<file path="src/rtl/coin_input_conditioner.sv">
// rtl/coin_input_conditioner.sv - synchronise, debounce and encode the coin/reset slide switches
// Emits one registered single-cycle event per accepted one-hot press; multi-hot patterns are rejected.
module coin_input_conditioner #(
    parameter int DEBOUNCE_CYCLES = 1_000_000,
    parameter int CNT_W           = 20
) (
    input  logic       CLOCK_50,
    input  logic       RESET,
    input  logic [4:0] SW,
    output logic       coin_valid,
    output logic [2:0] coin_code,
    output logic       error,
    output logic       busy
);

    typedef enum logic [1:0] {IDLE, FIRE, HOLD, ERROR} state_t;

    localparam logic [CNT_W-1:0] CNT_LAST = CNT_W'(DEBOUNCE_CYCLES - 1);

    logic [4:0]       sync1, sync2, candidate, stable;
    logic [CNT_W-1:0] counter;
    state_t           state, next_state;
    logic [2:0]       enc;
    logic             is_zero, is_multi, is_one_hot;

    always_ff @(posedge CLOCK_50 or posedge RESET) begin
        if (RESET) begin
            sync1     <= '0;
            sync2     <= '0;
            candidate <= '0;
            stable    <= '0;
            counter   <= '0;
        end else begin
            sync1 <= SW;
            sync2 <= sync1;
            if (sync2 != candidate) begin
                candidate <= sync2;
                counter   <= '0;
            end else if (counter == CNT_LAST) begin
                stable <= candidate;
            end else begin
                counter <= counter + 1'b1;
            end
        end
    end

    assign is_zero    = (stable == 5'd0);
    assign is_multi   = ((stable & (stable - 5'd1)) != 5'd0);
    assign is_one_hot = !is_zero && !is_multi;

    always_comb begin
        enc = 3'd0;
        case (stable)
            5'b00001: enc = 3'd0;
            5'b00010: enc = 3'd1;
            5'b00100: enc = 3'd2;
            5'b01000: enc = 3'd3;
            5'b10000: enc = 3'd4;
            default:  enc = 3'd0;
        endcase
    end

    always_ff @(posedge CLOCK_50 or posedge RESET) begin
        if (RESET) begin
            state     <= IDLE;
            coin_code <= 3'd0;
        end else begin
            state <= next_state;
            if (state == IDLE && next_state == FIRE)
                coin_code <= enc;
        end
    end

    // A switch has to be fully released (stable == 0) before another event can fire.
    always_comb begin
        next_state = state;
        case (state)
            IDLE: begin
                if (is_one_hot)    next_state = FIRE;
                else if (is_multi) next_state = ERROR;
            end
            FIRE:  next_state = HOLD;
            HOLD: begin
                if (is_zero)       next_state = IDLE;
                else if (is_multi) next_state = ERROR;
            end
            ERROR: begin
                if (is_zero)       next_state = IDLE;
            end
            default: next_state = IDLE;
        endcase
    end

    assign coin_valid = (state == FIRE);
    assign busy       = (state == FIRE) || (state == HOLD);
    assign error      = (state == ERROR);

endmodule

</file>
<file path="config.mk">
export PLATFORM = ihp-sg13g2
export DESIGN_NAME = coin_input_conditioner
export DESIGN_NICKNAME = d
export VERILOG_FILES = /design/src/rtl/coin_input_conditioner.sv
export SDC_FILE = /design/constraint.sdc
export NUM_CORES = 1
export LEC_CHECK = 0
export ABC_CLOCK_PERIOD_IN_PS = 1200
export BUFFER_PORTS_ARGS = -buffer_cell sg13g2_buf_2
export CORE_ASPECT_RATIO = 1.75
export CORE_UTILIZATION = 48
export DETAILED_ROUTE_END_ITERATION = 10
export HOLD_SLACK_MARGIN = 0.12
export PLACE_DENSITY = 0.79
export SLEW_MARGIN = 10
export SYNTH_ARGS = -nofsm -noshare
export SYNTH_HDL_FRONTEND = slang
export SYNTH_SLANG_ARGS = --single-unit
export TNS_END_PERCENT = 50
</file>
<file path="constraint.sdc">
create_clock -name CLOCK_50 -period 1.2 [get_ports CLOCK_50]
set_input_delay 0.06 -clock CLOCK_50 [delete_from_list [all_inputs] [get_ports CLOCK_50]]
set_output_delay 0.06 -clock CLOCK_50 [all_outputs]
set_load 0.01 [all_outputs]
</file>
### After elaboration in Yosys (flattened, before gate mapping)

Cells that the tools add are included.

* register bits: 45
* bits in latches: 0
* bits in writable memories: 0
* memory bits (read-only): 0
* output and inout bits: 6
* logic and storage cells: 39
* memories kept: 0

* add/sub/neg operators: 2
* multipliers: 0
* div/mod/pow operators: 0
* magnitude comparators: 0
* eq/ne operators: 11
* shift operators: 0
* mux-type cells: 8
* bitwise logic cells: 2
* reductions and logical operators: 9

Operators by type and width (number)
* two-way mux 20 bit: 2
* adder 20 x 1 -> 20 bit, second input constant: 1
* equality test 20 bit, second input constant: 1
* case mux 3 bit (4 select lines): 1
* two-way mux 2 bit: 4
* case mux 2 bit (4 select lines): 1
* AND 5 bit: 1
* equality test 5 x 2 -> 1 bit, second input constant: 1
* equality test 5 x 3 -> 1 bit, second input constant: 1
* equality test 5 x 4 -> 1 bit, second input constant: 1
* equality test 5 bit, second input constant: 1
* zero test 5 bit: 1
* != test 5 bit: 1
* nonzero test 5 bit: 1
* subtractor 5 x 1 -> 5 bit, second input constant: 1
* equality test 2 x 1 -> 1 bit, second input constant: 2
* equality test 2 bit, second input constant: 2
* logical AND 1 bit: 2
* zero test 1 bit: 2
* zero test 2 bit: 1
* != test 2 bit, second input constant: 1
* AND reduction 2 bit: 1
* logical OR 1 bit: 1
* NOT 1 bit: 1

### Logic depth before layout (Yosys ltp)

Gate-level depths: netlist of the first run.

* word-level depth: 9
* gate-level depth with buffers: 6
* depth with buffers taken out: 5

### Worst setup path after synthesis of the first run

Ideal clock, no wire load.

* kind: reg2reg
* start point: reg counter[0]
* end point: reg counter[19]
* arrival time: 1.000 ns
* path slack: 0.080 ns
* stages on the path, launching flop included: 6
* path buffers: 0
* period minus slack after synthesis: 1.120 ns
* cells stage by stage: dfrbpq_1 -> nand4_1 -> nor4_2 -> nand4_1 -> xor2_1 -> nor2_2

* longest elaborated chain between the ends: 3

Ends and longest elaborated chain
* from (decl): line 21 `logic [CNT_W-1:0] counter;`
* from (signal assigned): line 42 `counter <= counter + 1'b1;`
* adder 20 x 1 -> 20 bit: line 42
* two-way mux 20 bit: line 39 `end else if (counter == CNT_LAST) begin`
* two-way mux 20 bit: line 36 `if (sync2 != candidate) begin`

Parallel ways exist; a longest one is shown, timed or not. The select of a mux whose other input is x is not followed.
A chain may end at the register's enable or synchronous reset.

### Final worst setup path of the first run

* start point: reg counter[3]
* end point: reg counter[15]

Same word-level chain as after synthesis.

==> results.txt, run 1 <==
Slowest-stage cell, CP: dfrbpq_1
final core utilization: 57.7%
peak supply drop: 0.00450 V
die height: 149 um
routability cong.: 0.454
Finished Cell Area: 4100 um2
critical path peak fanout: 4
Final Skew: 0.00293 ns
Syn Area/Cell: 20.6 um2
first-pass GRT wire length: 8120 um
final wirelength: 4840 um
DIE WIDTH: 100 um
Placement Rows: 29
Layout area overhead: 14.5%
post-route setup TNS: 0 ns
clk sinks: 45
register area: 2210 um2
placed cells: 201
filler cell count: 369
Synth Flop Type: dfrbpq_1
synthesized instance count: 174
Num CTS Buffers: 9
FF+latch count, synth: 45
GRT Total Usage: 5.02%
max-cap check violation count: 0
cell family with most CP delay: simple AND/OR/NAND/NOR gates
clock tree buffer depth: 2
H-Tree Depth: 3
Crit path required time: 1.30 ns
warning count from the yosys run: 1
fmax: 880 MHz
via count: 1354
CP Capture Type: flop
first drt pass iteration count: 4
antenna violations before repair: 0
sequential fraction of the synthesis area: 61.6%
min-delay worst type: input pin to asynchronous set/reset pin
Final setup viols: 0
Worst path max stage delay: 0.22 ns
fin crit period: 1.14 ns
cells along the critical path: nand4_1 -> buf_2 -> nor4_2 -> buf_2 -> nand2_1 -> xor2_1 -> nor2_1
CP Buf/Inv Count: 2
Max-slew headroom: 90.7%
crit path kind: flop to flop
non-filler cells, final: 223
Place WS: 0.0306 ns
Worst-Margin Slew: 0.234 ns
share of post-route cells with drive strength above 1: 15.7%
Reg clk slew, reported paths: 0.04 ns
Total Nets Final: 229
well tap count: 0
max-fanout violation count: 0
Worst EP arrival: 1.24 ns
area occupied by multi-input gates: 1310 um2
most frequent cells in the layout: dfrbpq_1, buf_1, nor2_1, buf_2, xor2_1
Root Driver: buf_4
Netlist cell types: 29
hpwl dp: 3510 um
CTS tree: done
Worst Slack Setup Final: 0.0633 ns
routed length per instance: 21.7 um
commonest non-fill, non-tap cell in the layout: dfrbpq_1
power per cell area: 658 nW/um2
Ports: 13
placed inst area: 3800 um2
diode count: 0
fin. max-slew vios: 0
Final Hold Fails: 0
GR Overflow Total: 0
leakage power: 0.208 uW
final worst path period share: 94.7%
CP dominant cell by count: buf_2
DR vias/cell: 6.07
synthesized area: 3580 um2
input/output buffers: 12
DR iter-0 viols: 54
crit start category: flop
CORE AREA: 7100 um2
DRC viols: 0
number of global-route vias before repair: 1380
Antenna Nets Post-Route: 0
syn nets: 181
Die Area: 15000 um2
Clock Latency Late Sink: 0.22 ns
Initial Util: 50.4%
status: finished, final reports clean
largest net degree at the start of global routing: 9
-- registers in the layout, summed over array words and instances, names as in the netlist --
register and cells:
sync2 5, stable 5, coin_code 3, sync1 5
candidate 5, state 2, counter 20
-- worst reg2reg max path: stages (launching register included) --
cell and delay [ns]:
dfrbpq_1 0.22, nand4_1 0.10, buf_2 0.12, nor4_2 0.21
buf_2 0.14, nand2_1 0.07, xor2_1 0.10, nor2_1 0.06
-- timing repair --
| item | 4_1_cts | 5_1_grt |
|---|---|---|
| setup buffers | 0 | 5 |
| hold endpoints to repair | 5 | 0 |
| endpoints found under the setup margin | 0 | 18 |
| gates resized for setup | 0 | 5 |
| hold buffers | 5 | 0 |
-- per-stage QoR --
stage	hold slack (ns)	power, uW
2_1_floorplan	0.0922	2090
3_3_place_gp	0.151	2110
3_5_place_dp	0.151	2110
4_1_cts	0.135	2710
5_1_grt	0.139	2770
6_report	0.132	2690
-- path summary, 6_finish.rpt --
check	from	endpoint	slack, ns	cells past startpoint
max reg2reg	counter[3]$_DFFE_PP0P_	counter[15]$_DFFE_PP0P_	0.06	7
max	counter[3]$_DFFE_PP0P_	counter[15]$_DFFE_PP0P_	0.06	7
min reg2reg	sync1[4]$_DFF_PP0_	sync2[4]$_DFF_PP0_	0.20	0
min	RESET	sync2[0]$_DFF_PP0_	0.13	2
min in group CLOCK_50	sync1[4]$_DFF_PP0_	sync2[4]$_DFF_PP0_	0.20	0
max in group asynchronous	RESET	sync1[1]$_DFF_PP0_	0.70	4
-- where the power goes --
part	switching, uW	internal [uW]
clock	312	283
combinational	31.1	28.9
sequential	7.51	2030
-- logic make-up (layout without fill, tap and decap cells) --
family | Yosys count | count (layout) | share of synthesized area (%)
buffers and inverters | 12 | 61 | 2.28
and+or+nand+nor | 69 | 69 | 18.4
DFF | 45 | 45 | 61.6
xor gates and xnor gates | 24 | 24 | 9.74
AOI/OAI and AO/OA | 17 | 17 | 4.46
muxes | 7 | 7 | 3.55
-- routing by layer --
layer	wire, um	vias up	track usage (%)	part of all wire [%]
Metal3	1730	21	6.71	36
Metal1	-	727	-	-
Metal4	128	0	0	2.6
Metal2	2980	606	14.1	62
Metal5	0	-	0	0
-- final cells by class --
cell class	count	area share (%)
clock buffer	9	3.19
sequential	45	53.9
timing repair buffer	45	10.0
clock inverter	3	0.399
multi-input combinational	117	32.0
inverter	4	0.531
-- cell usage after synthesis (all sizes together) (5+ instances only) --
cell type / instances / area (um2)
nand3: 9 / 81.6
nor3: 7 / 63.5
mux2: 7 / 127
nand4: 5 / 54.4
nand2b: 5 / 56.2
nand2: 5 / 36.3
a21oi: 11 / 99.8
xnor2: 10 / 145
buf: 8 / 59.9
nor2: 20 / 149
dfrbpq: 45 / 2200
xor2: 14 / 203
Power figures use the tool's default switching activity.
==> run 2: changes to the inputs <==
--- a/config.mk
+++ b/config.mk
@@ -7,11 +7,13 @@
 export LEC_CHECK = 0
 export ABC_CLOCK_PERIOD_IN_PS = 1200
 export BUFFER_PORTS_ARGS = -buffer_cell sg13g2_buf_2
+export CELL_PAD_IN_SITES_DETAIL_PLACEMENT = 1
+export CELL_PAD_IN_SITES_GLOBAL_PLACEMENT = 1
 export CORE_ASPECT_RATIO = 1.75
 export CORE_UTILIZATION = 48
 export DETAILED_ROUTE_END_ITERATION = 10
 export HOLD_SLACK_MARGIN = 0.12
-export PLACE_DENSITY = 0.79
+export PLACE_DENSITY = 0.9
 export SLEW_MARGIN = 10
 export SYNTH_ARGS = -nofsm -noshare
 export SYNTH_HDL_FRONTEND = slang
==> run 2 against run 1 <==
Compared with the run above:
- critical endpoint is now counter[1]$_DFFE_PP0P_
- via count grew 6.1%
- sequential share of layout area shrank 0.16 points
- sequential cell count is the same
- routed wire length grew 31%
- non-clock buffer count grew 1
- the run now ends with setup timing unresolved
- fmax shrank 6.7%
- first-iteration DRC count grew 44%
- highest routed layer unchanged
- largest power group unchanged
- final cell count grew 0.45%
==> results.txt, run 2 (synthesis results as in run 1) <==
DR iter-0 viols: 78 (+44%)
via count: 1437 (+6.1%)
Worst-Margin Slew: 0.237 ns (+0.00379 ns)
antenna violations before repair: 0 (unchanged)
power per cell area: 660 nW/um2 (+0.31%)
Worst Slack Setup Final: -0.0185 ns (-0.0818 ns)
max reg flops: 20 (unchanged)
GR Overflow Total: 0 (unchanged)
final worst path period share: 102% (+6.8 points)
number of global-route vias before repair: 1460 (+5.8%)
Finished Cell Area: 4130 um2 (+0.71%)
Root Driver: buf_4
Num CTS Buffers: 9 (unchanged)
filler cell count: 438 (+19%)
DIE WIDTH: 100 um (unchanged)
Final Hold Fails: 0 (unchanged)
peak supply drop: 0.00407 V (-9.6%)
min-delay worst type: input pin to asynchronous set/reset pin
final wirelength: 6340 um (+31%)
Final Skew: 0.00629 ns (+0.00336 ns)
DRC viols: 0 (unchanged)
Metal3 WL: 2210 um (+28%)
Biggest register: counter
most frequent cells in the layout: dfrbpq_1, buf_1, nor2_1, buf_2, xor2_1
clk sinks: 45 (unchanged)
crit path kind: flop to flop
Die Area: 15000 um2 (unchanged)
DR vias/cell: 6.42 (+5.7%)
placed cells: 198 (-1.5%)
worst r2r src: candidate[0]$_DFFE_PP0P_
R2R Setup Slk: -0.02 ns (-0.08 ns)
status: complete, but fails checks
Antenna Nets Post-Route: 0 (unchanged)
Layout area overhead: 15.3%
CP dominant cell by count: buf_1
CP Buf/Inv Count: 2 (unchanged)
FF-to-FF End: counter[1]$_DFFE_PP0P_
input/output buffers: 12 (unchanged)
cell family with most CP delay: buffers and inverters
first-pass GRT wire length: 9470 um (+17%)
max-fanout violation count: 0 (unchanged)
R2R depth: 6 (-1)
hpwl dp: 4300 um (+22%)
clock tree buffer depth: 2 (unchanged)
placed inst area: 3780 um2 (-0.62%)
crit start category: flop
routability cong.: 0.468 (+3.2%)
Placement Rows: 29 (unchanged)
max-cap check violation count: 0 (unchanged)
cells along the critical path: xor2_1 -> nor3_1 -> nand3_1 -> buf_1 -> buf_1 -> a21oi_1
die height: 149 um (unchanged)
failing checks: setup timing
Clock Latency Late Sink: 0.23 ns (about the same)
first drt pass iteration count: 4 (unchanged)
Crit path required time: 1.30 ns (about the same)
fin. max-slew vios: 0 (unchanged)
CORE AREA: 7100 um2 (unchanged)
share of post-route cells with drive strength above 1: 19.2% (+3.5 points)
Reg clk slew, reported paths: 0.05 ns (about the same)
leakage power: 0.185 uW (-11%)
largest net degree at the start of global routing: 9 (unchanged)
Final setup viols: 2 (+2)
routed length per instance: 28.3 um (+30%)
Metal2 wire length: 3830 um (+29%)
Metal4 wire len: 295 um (+130%)
diode count: 0 (unchanged)
Total Nets Final: 230 (+0.44%)
critical path peak fanout: 6 (+2)
GRT Total Usage: 6.05% (+1.0 points)
CP Capture Type: flop
Worst path max stage delay: 0.20 ns (-0.02 ns)
H-Tree Depth: 3 (unchanged)
Initial Util: 50.4% (unchanged)
Place WS: -0.0508 ns (-0.0814 ns)
non-filler cells, final: 224 (+0.45%)
Slowest-stage cell, CP: dfrbpq_1
final core utilization: 58.1% (+0.41 points)
Max-slew headroom: 90.5% (-0.15 points)
Ports: 13 (unchanged)
well tap count: 0 (unchanged)
CTS tree: done
fin crit period: 1.22 ns (+0.0818 ns)
commonest non-fill, non-tap cell in the layout: dfrbpq_1
Worst EP arrival: 1.32 ns (+0.08 ns)
fmax: 821 MHz (-6.7%)
run 2: cell types whose count changed in the layout (fill, tap and decap cells not counted):
cell      before  now
and4_2         0    1
nor2_2         1    2
dfrbpq_1      43   38
nor2_1        19   18
buf_4         10   11
and4_1         2    1
dfrbpq_2       2    7
run 2: how the worst max path moves through the flow:
stage | start | endpoint | slack [ns] | cells after the start
global placement | counter[2]$_DFFE_PP0P_ | counter[19]$_DFFE_PP0P_ | 0.02 | 5
global route | candidate[0]$_DFFE_PP0P_ | counter[1]$_DFFE_PP0P_ | -0.12 | 6
finish | candidate[0]$_DFFE_PP0P_ | counter[1]$_DFFE_PP0P_ | -0.02 | 6
detailed placement | counter[2]$_DFFE_PP0P_ | counter[17]$_DFFE_PP0P_ | -0.05 | 5
floorplan | counter[0]$_DFFE_PP0P_ | counter[19]$_DFFE_PP0P_ | 0.08 | 5
CTS | counter[3]$_DFFE_PP0P_ | counter[11]$_DFFE_PP0P_ | -0.002 | 6
run 2: final cells by class:
type	count	area [um2]	share of cell area (%)
Sequential cell	45	2220	53.7
Multi-Input combinational cell	117	1320	31.9
Timing Repair Buffer	46	425	10.3
Clock inverter	3	16.3	0.396
Clock buffer	9	131	3.17
Inverter	4	21.8	0.528
run 2: repair_timing:
action | in CTS | in global routing
endpoints found under the hold margin | 5 | 0
setup endpoints to repair | 13 | 19
hold buffers | 5 | 0
pin swaps | 2 | 7
gates resized for setup | 0 | 13
setup buffers | 1 | 8
run 2: per-layer routing:
metal	vias to the layer above	part of all wire (%)	GRT usage (%)
Metal4	0	4.7	0.160
Metal2	664	60	17.8
Metal5	-	0	0
Metal3	40	35	7.40
Metal1	733	-	-
run 2: report_power, final:
group          switching [uW]  internal, uW
Clock                     337           283
Combinational            34.1          27.5
Sequential               8.22          2030
run 2: through the flow:
stage | hold WS (ns) | TNS, ns | power [uW]
final | 0.132 | -0.0210 | 2720
after global routing | 0.127 | -1.15 | 2800
after CTS | 0.140 | -0.00249 | 2730
after detailed placement | 0.152 | -0.169 | 2110
after global placement | 0.151 | 0 | 2110
after floorplan | 0.0922 | 0 | 2090
==> run 3: changes to the inputs <==
--- a/config.mk
+++ b/config.mk
@@ -5,11 +5,11 @@
 export SDC_FILE = /design/constraint.sdc
 export NUM_CORES = 1
 export LEC_CHECK = 0
-export ABC_CLOCK_PERIOD_IN_PS = 1200
+export ABC_CLOCK_PERIOD_IN_PS = 1500
 export BUFFER_PORTS_ARGS = -buffer_cell sg13g2_buf_2
 export CELL_PAD_IN_SITES_DETAIL_PLACEMENT = 1
 export CELL_PAD_IN_SITES_GLOBAL_PLACEMENT = 1
-export CORE_ASPECT_RATIO = 1.75
+export CORE_ASPECT_RATIO = 0.9
 export CORE_UTILIZATION = 48
 export DETAILED_ROUTE_END_ITERATION = 10
 export HOLD_SLACK_MARGIN = 0.12
==> constraint.sdc (replaced) <==
create_clock -name CLOCK_50 -period 1.5 [get_ports CLOCK_50]
set_input_delay 0.075 -clock CLOCK_50 [delete_from_list [all_inputs] [get_ports CLOCK_50]]
set_output_delay 0.075 -clock CLOCK_50 [all_outputs]
set_load 0.01 [all_outputs]
==> run 3 against run 2 <==
Compared with the run above:
- the flow now finishes without violations
- setup slack better by 0.19 ns
- via count decreased by 12%
- combinational power is 29% lower
- clock skew barely moved
- sequential share of layout area rose by 2.5 points
- power is 21% lower
- critical path depth fell by 1
- core utilization is 3.6 points lower
- sequential power is 20% lower
- routed wire length fell by 20%
- critical endpoint is now counter[19]$_DFFE_PP0P_
==> results.txt, run 3 (synthesis results as in run 1) <==
post-route setup TNS: 0 ns (+0.0210 ns)
Worst-Margin Slew: 0.377 ns (+0.140 ns)
Gate power share: 2.0% (-0.3 points)
Initial Util: 49.7% (-0.69 points)
Placement Rows: 21 (-28%)
input/output buffers: 12 (unchanged)
fin. max-slew vios: 0 (unchanged)
diode count: 0 (unchanged)
fin crit period: 1.33 ns (+0.109 ns)
RSZ-0062 raised after global routing: false
H-Tree Depth: 3 (unchanged)
Layout area overhead: 9.58%
GRT Total Usage: 5.14% (-0.91 points)
max reg flops: 20 (unchanged)
hold buffers post-CTS: 5 (unchanged)
leakage power: 0.204 uW (+10%)
Root Driver: buf_4
Reg clk slew, reported paths: 0.05 ns (about the same)
fmax: 753 MHz (-8.2%)
Biggest register: counter
switching power: 280 uW (-26%)
Slowest-stage cell, CP: nor4_2
peak supply drop: 0.00272 V (-33%)
DR iter-0 viols: 48 (-38%)
clk sinks: 45 (unchanged)
first-pass GRT wire length: 8400 um (-11%)
CP dominant cell by count: nand4_1
Worst path max stage delay: 0.34 ns (+0.14 ns)
number of global-route vias before repair: 1343 (-8.0%)
final worst path period share: 88.5% (-13 points)
routability cong.: 0.480 (+2.6%)
DR vias/cell: 6.20 (-3.3%)
antenna violations before repair: 0 (unchanged)
status: finished, final reports clean
Final Hold Fails: 0 (unchanged)
final wirelength: 5090 um (-20%)
well tap count: 0 (unchanged)
Internal: 1870 uW (-20%)
Die Area: 14700 um2 (-1.5%)
DRC viols: 0 (unchanged)
GR Overflow Total: 0 (unchanged)
Crit path required time: 1.61 ns (+0.31 ns)
Final Skew: 0.00583 ns (-0.000462 ns)
critical path peak fanout: 7 (+1)
Final setup viols: 0 (-2)
Antenna Nets Post-Route: 0 (unchanged)
CORE AREA: 7200 um2 (+1.4%)
cells along the critical path: nand4_1 -> nor4_2 -> nand4_1 -> xor2_1 -> nor2_2
max-cap check violation count: 0 (unchanged)
die height: 117 um (-22%)
routed length per instance: 24.9 um (-12%)
Ports: 13 (unchanged)
share of post-route cells with drive strength above 1: 12.3% (-6.9 points)
power per cell area: 549 nW/um2 (-17%)
commonest non-fill, non-tap cell in the layout: dfrbpq_1
Clock Latency Late Sink: 0.23 ns (about the same)
clock tree buffer depth: 2 (unchanged)
sequential cell fraction of total power: 75.8% (+0.9 points)
clock power share: 22.1% (-0.7 points)
crit start category: flop
postcts setup bufs: 0 (-1)
Max-slew headroom: 85.0% (-5.6 points)
most frequent cells in the layout: dfrbpq_1, nor2_1, xor2_1, buf_2, a21oi_1
via count: 1265 (-12%)
Sw Share: 13.0% (-0.92 points)
min-delay worst type: input pin to asynchronous set/reset pin
final core utilization: 54.4% (-3.6 points)
largest net degree at the start of global routing: 9 (unchanged)
Post-CTS Resized: 0 (unchanged)
Worst EP arrival: 1.44 ns (+0.12 ns)
CP Capture Type: flop
first drt pass iteration count: 4 (unchanged)
Total Nets Final: 210 (-8.7%)
max-fanout violation count: 0 (unchanged)
Final Total Pwr: 2150 uW (-21%)
crit path kind: flop to flop
DIE WIDTH: 126 um (+26%)
CTS tree: done
hpwl dp: 3880 um (-9.7%)
Num CTS Buffers: 9 (unchanged)
-- run 3: changes by cell type in the layout (fill, tap and decap cells not counted), moves of 2 or more --
| cell | before | now |
|---|---|---|
| buf_4 | 11 | 9 |
| buf_2 | 17 | 12 |
| dfrbpq_2 | 7 | 0 |
| dfrbpq_1 | 38 | 45 |
| buf_1 | 22 | 9 |
-- run 3: worst paths after layout --
check | from | end | slack (ns) | cells past startpoint
worst max-delay path | counter[0]$_DFFE_PP0P_ | counter[19]$_DFFE_PP0P_ | 0.17 | 5
worst min-delay path | RESET | candidate[1]$_DFFE_PP0P_ | 0.18 | 2
worst max register to register | counter[0]$_DFFE_PP0P_ | counter[19]$_DFFE_PP0P_ | 0.17 | 5
worst min register to register | sync1[2]$_DFF_PP0_ | sync2[2]$_DFF_PP0_ | 0.19 | 0
max in group asynchronous | RESET | counter[11]$_DFFE_PP0P_ | 0.86 | 4
min in group CLOCK_50 | sync1[2]$_DFF_PP0_ | sync2[2]$_DFF_PP0_ | 0.19 | 0
-- run 3: critical path: cells and delay by family, from the launching register on --
family / cells / cell delay (ns)
xor+xnor: 1 / 0.14
flops: 1 / 0.25
simple gates: 4 / 0.83
-- run 3: layout make-up --
cell class	count	area [um2]
timing repair buffer	26	256
multi-input combinational	117	1290
clock buffer	9	131
fill	452	3280
inverter	4	21.8
clock inverter	3	16.3
sequential	45	2200
-- run 3: metrics by stage --
stage	std cells	hold WS [ns]	worst slack [ns]	cell area, um2
5_1_grt	204	0.179	0.0399	3920
3_3_place_gp	187	0.166	0.292	3690
6_report	204	0.179	0.172	3920
2_1_floorplan	174	0.107	0.380	3580
3_5_place_dp	187	0.167	0.169	3690
4_1_cts	204	0.175	0.166	3920
-- run 3: routing by layer --
metal | vias to the layer above | wire length [um] | GRT usage, %
Metal1 | 691 | - | -
Metal2 | 564 | 3070 | 14.5
Metal3 | 10 | 1970 | 6.98
Metal4 | 0 | 47 | 0
Metal5 | - | 0 | 0
-- run 3: power groups by stage --
stage               registers (uW)  clock network, uW  logic (uW)
global route                  1630                539        48.5
detailed placement            1650                  0        36.5
CTS                           1630                489        44.3
finish                        1630                476        43.8
floorplan                     1650                  0        24.1
global placement              1650                  0        34.2
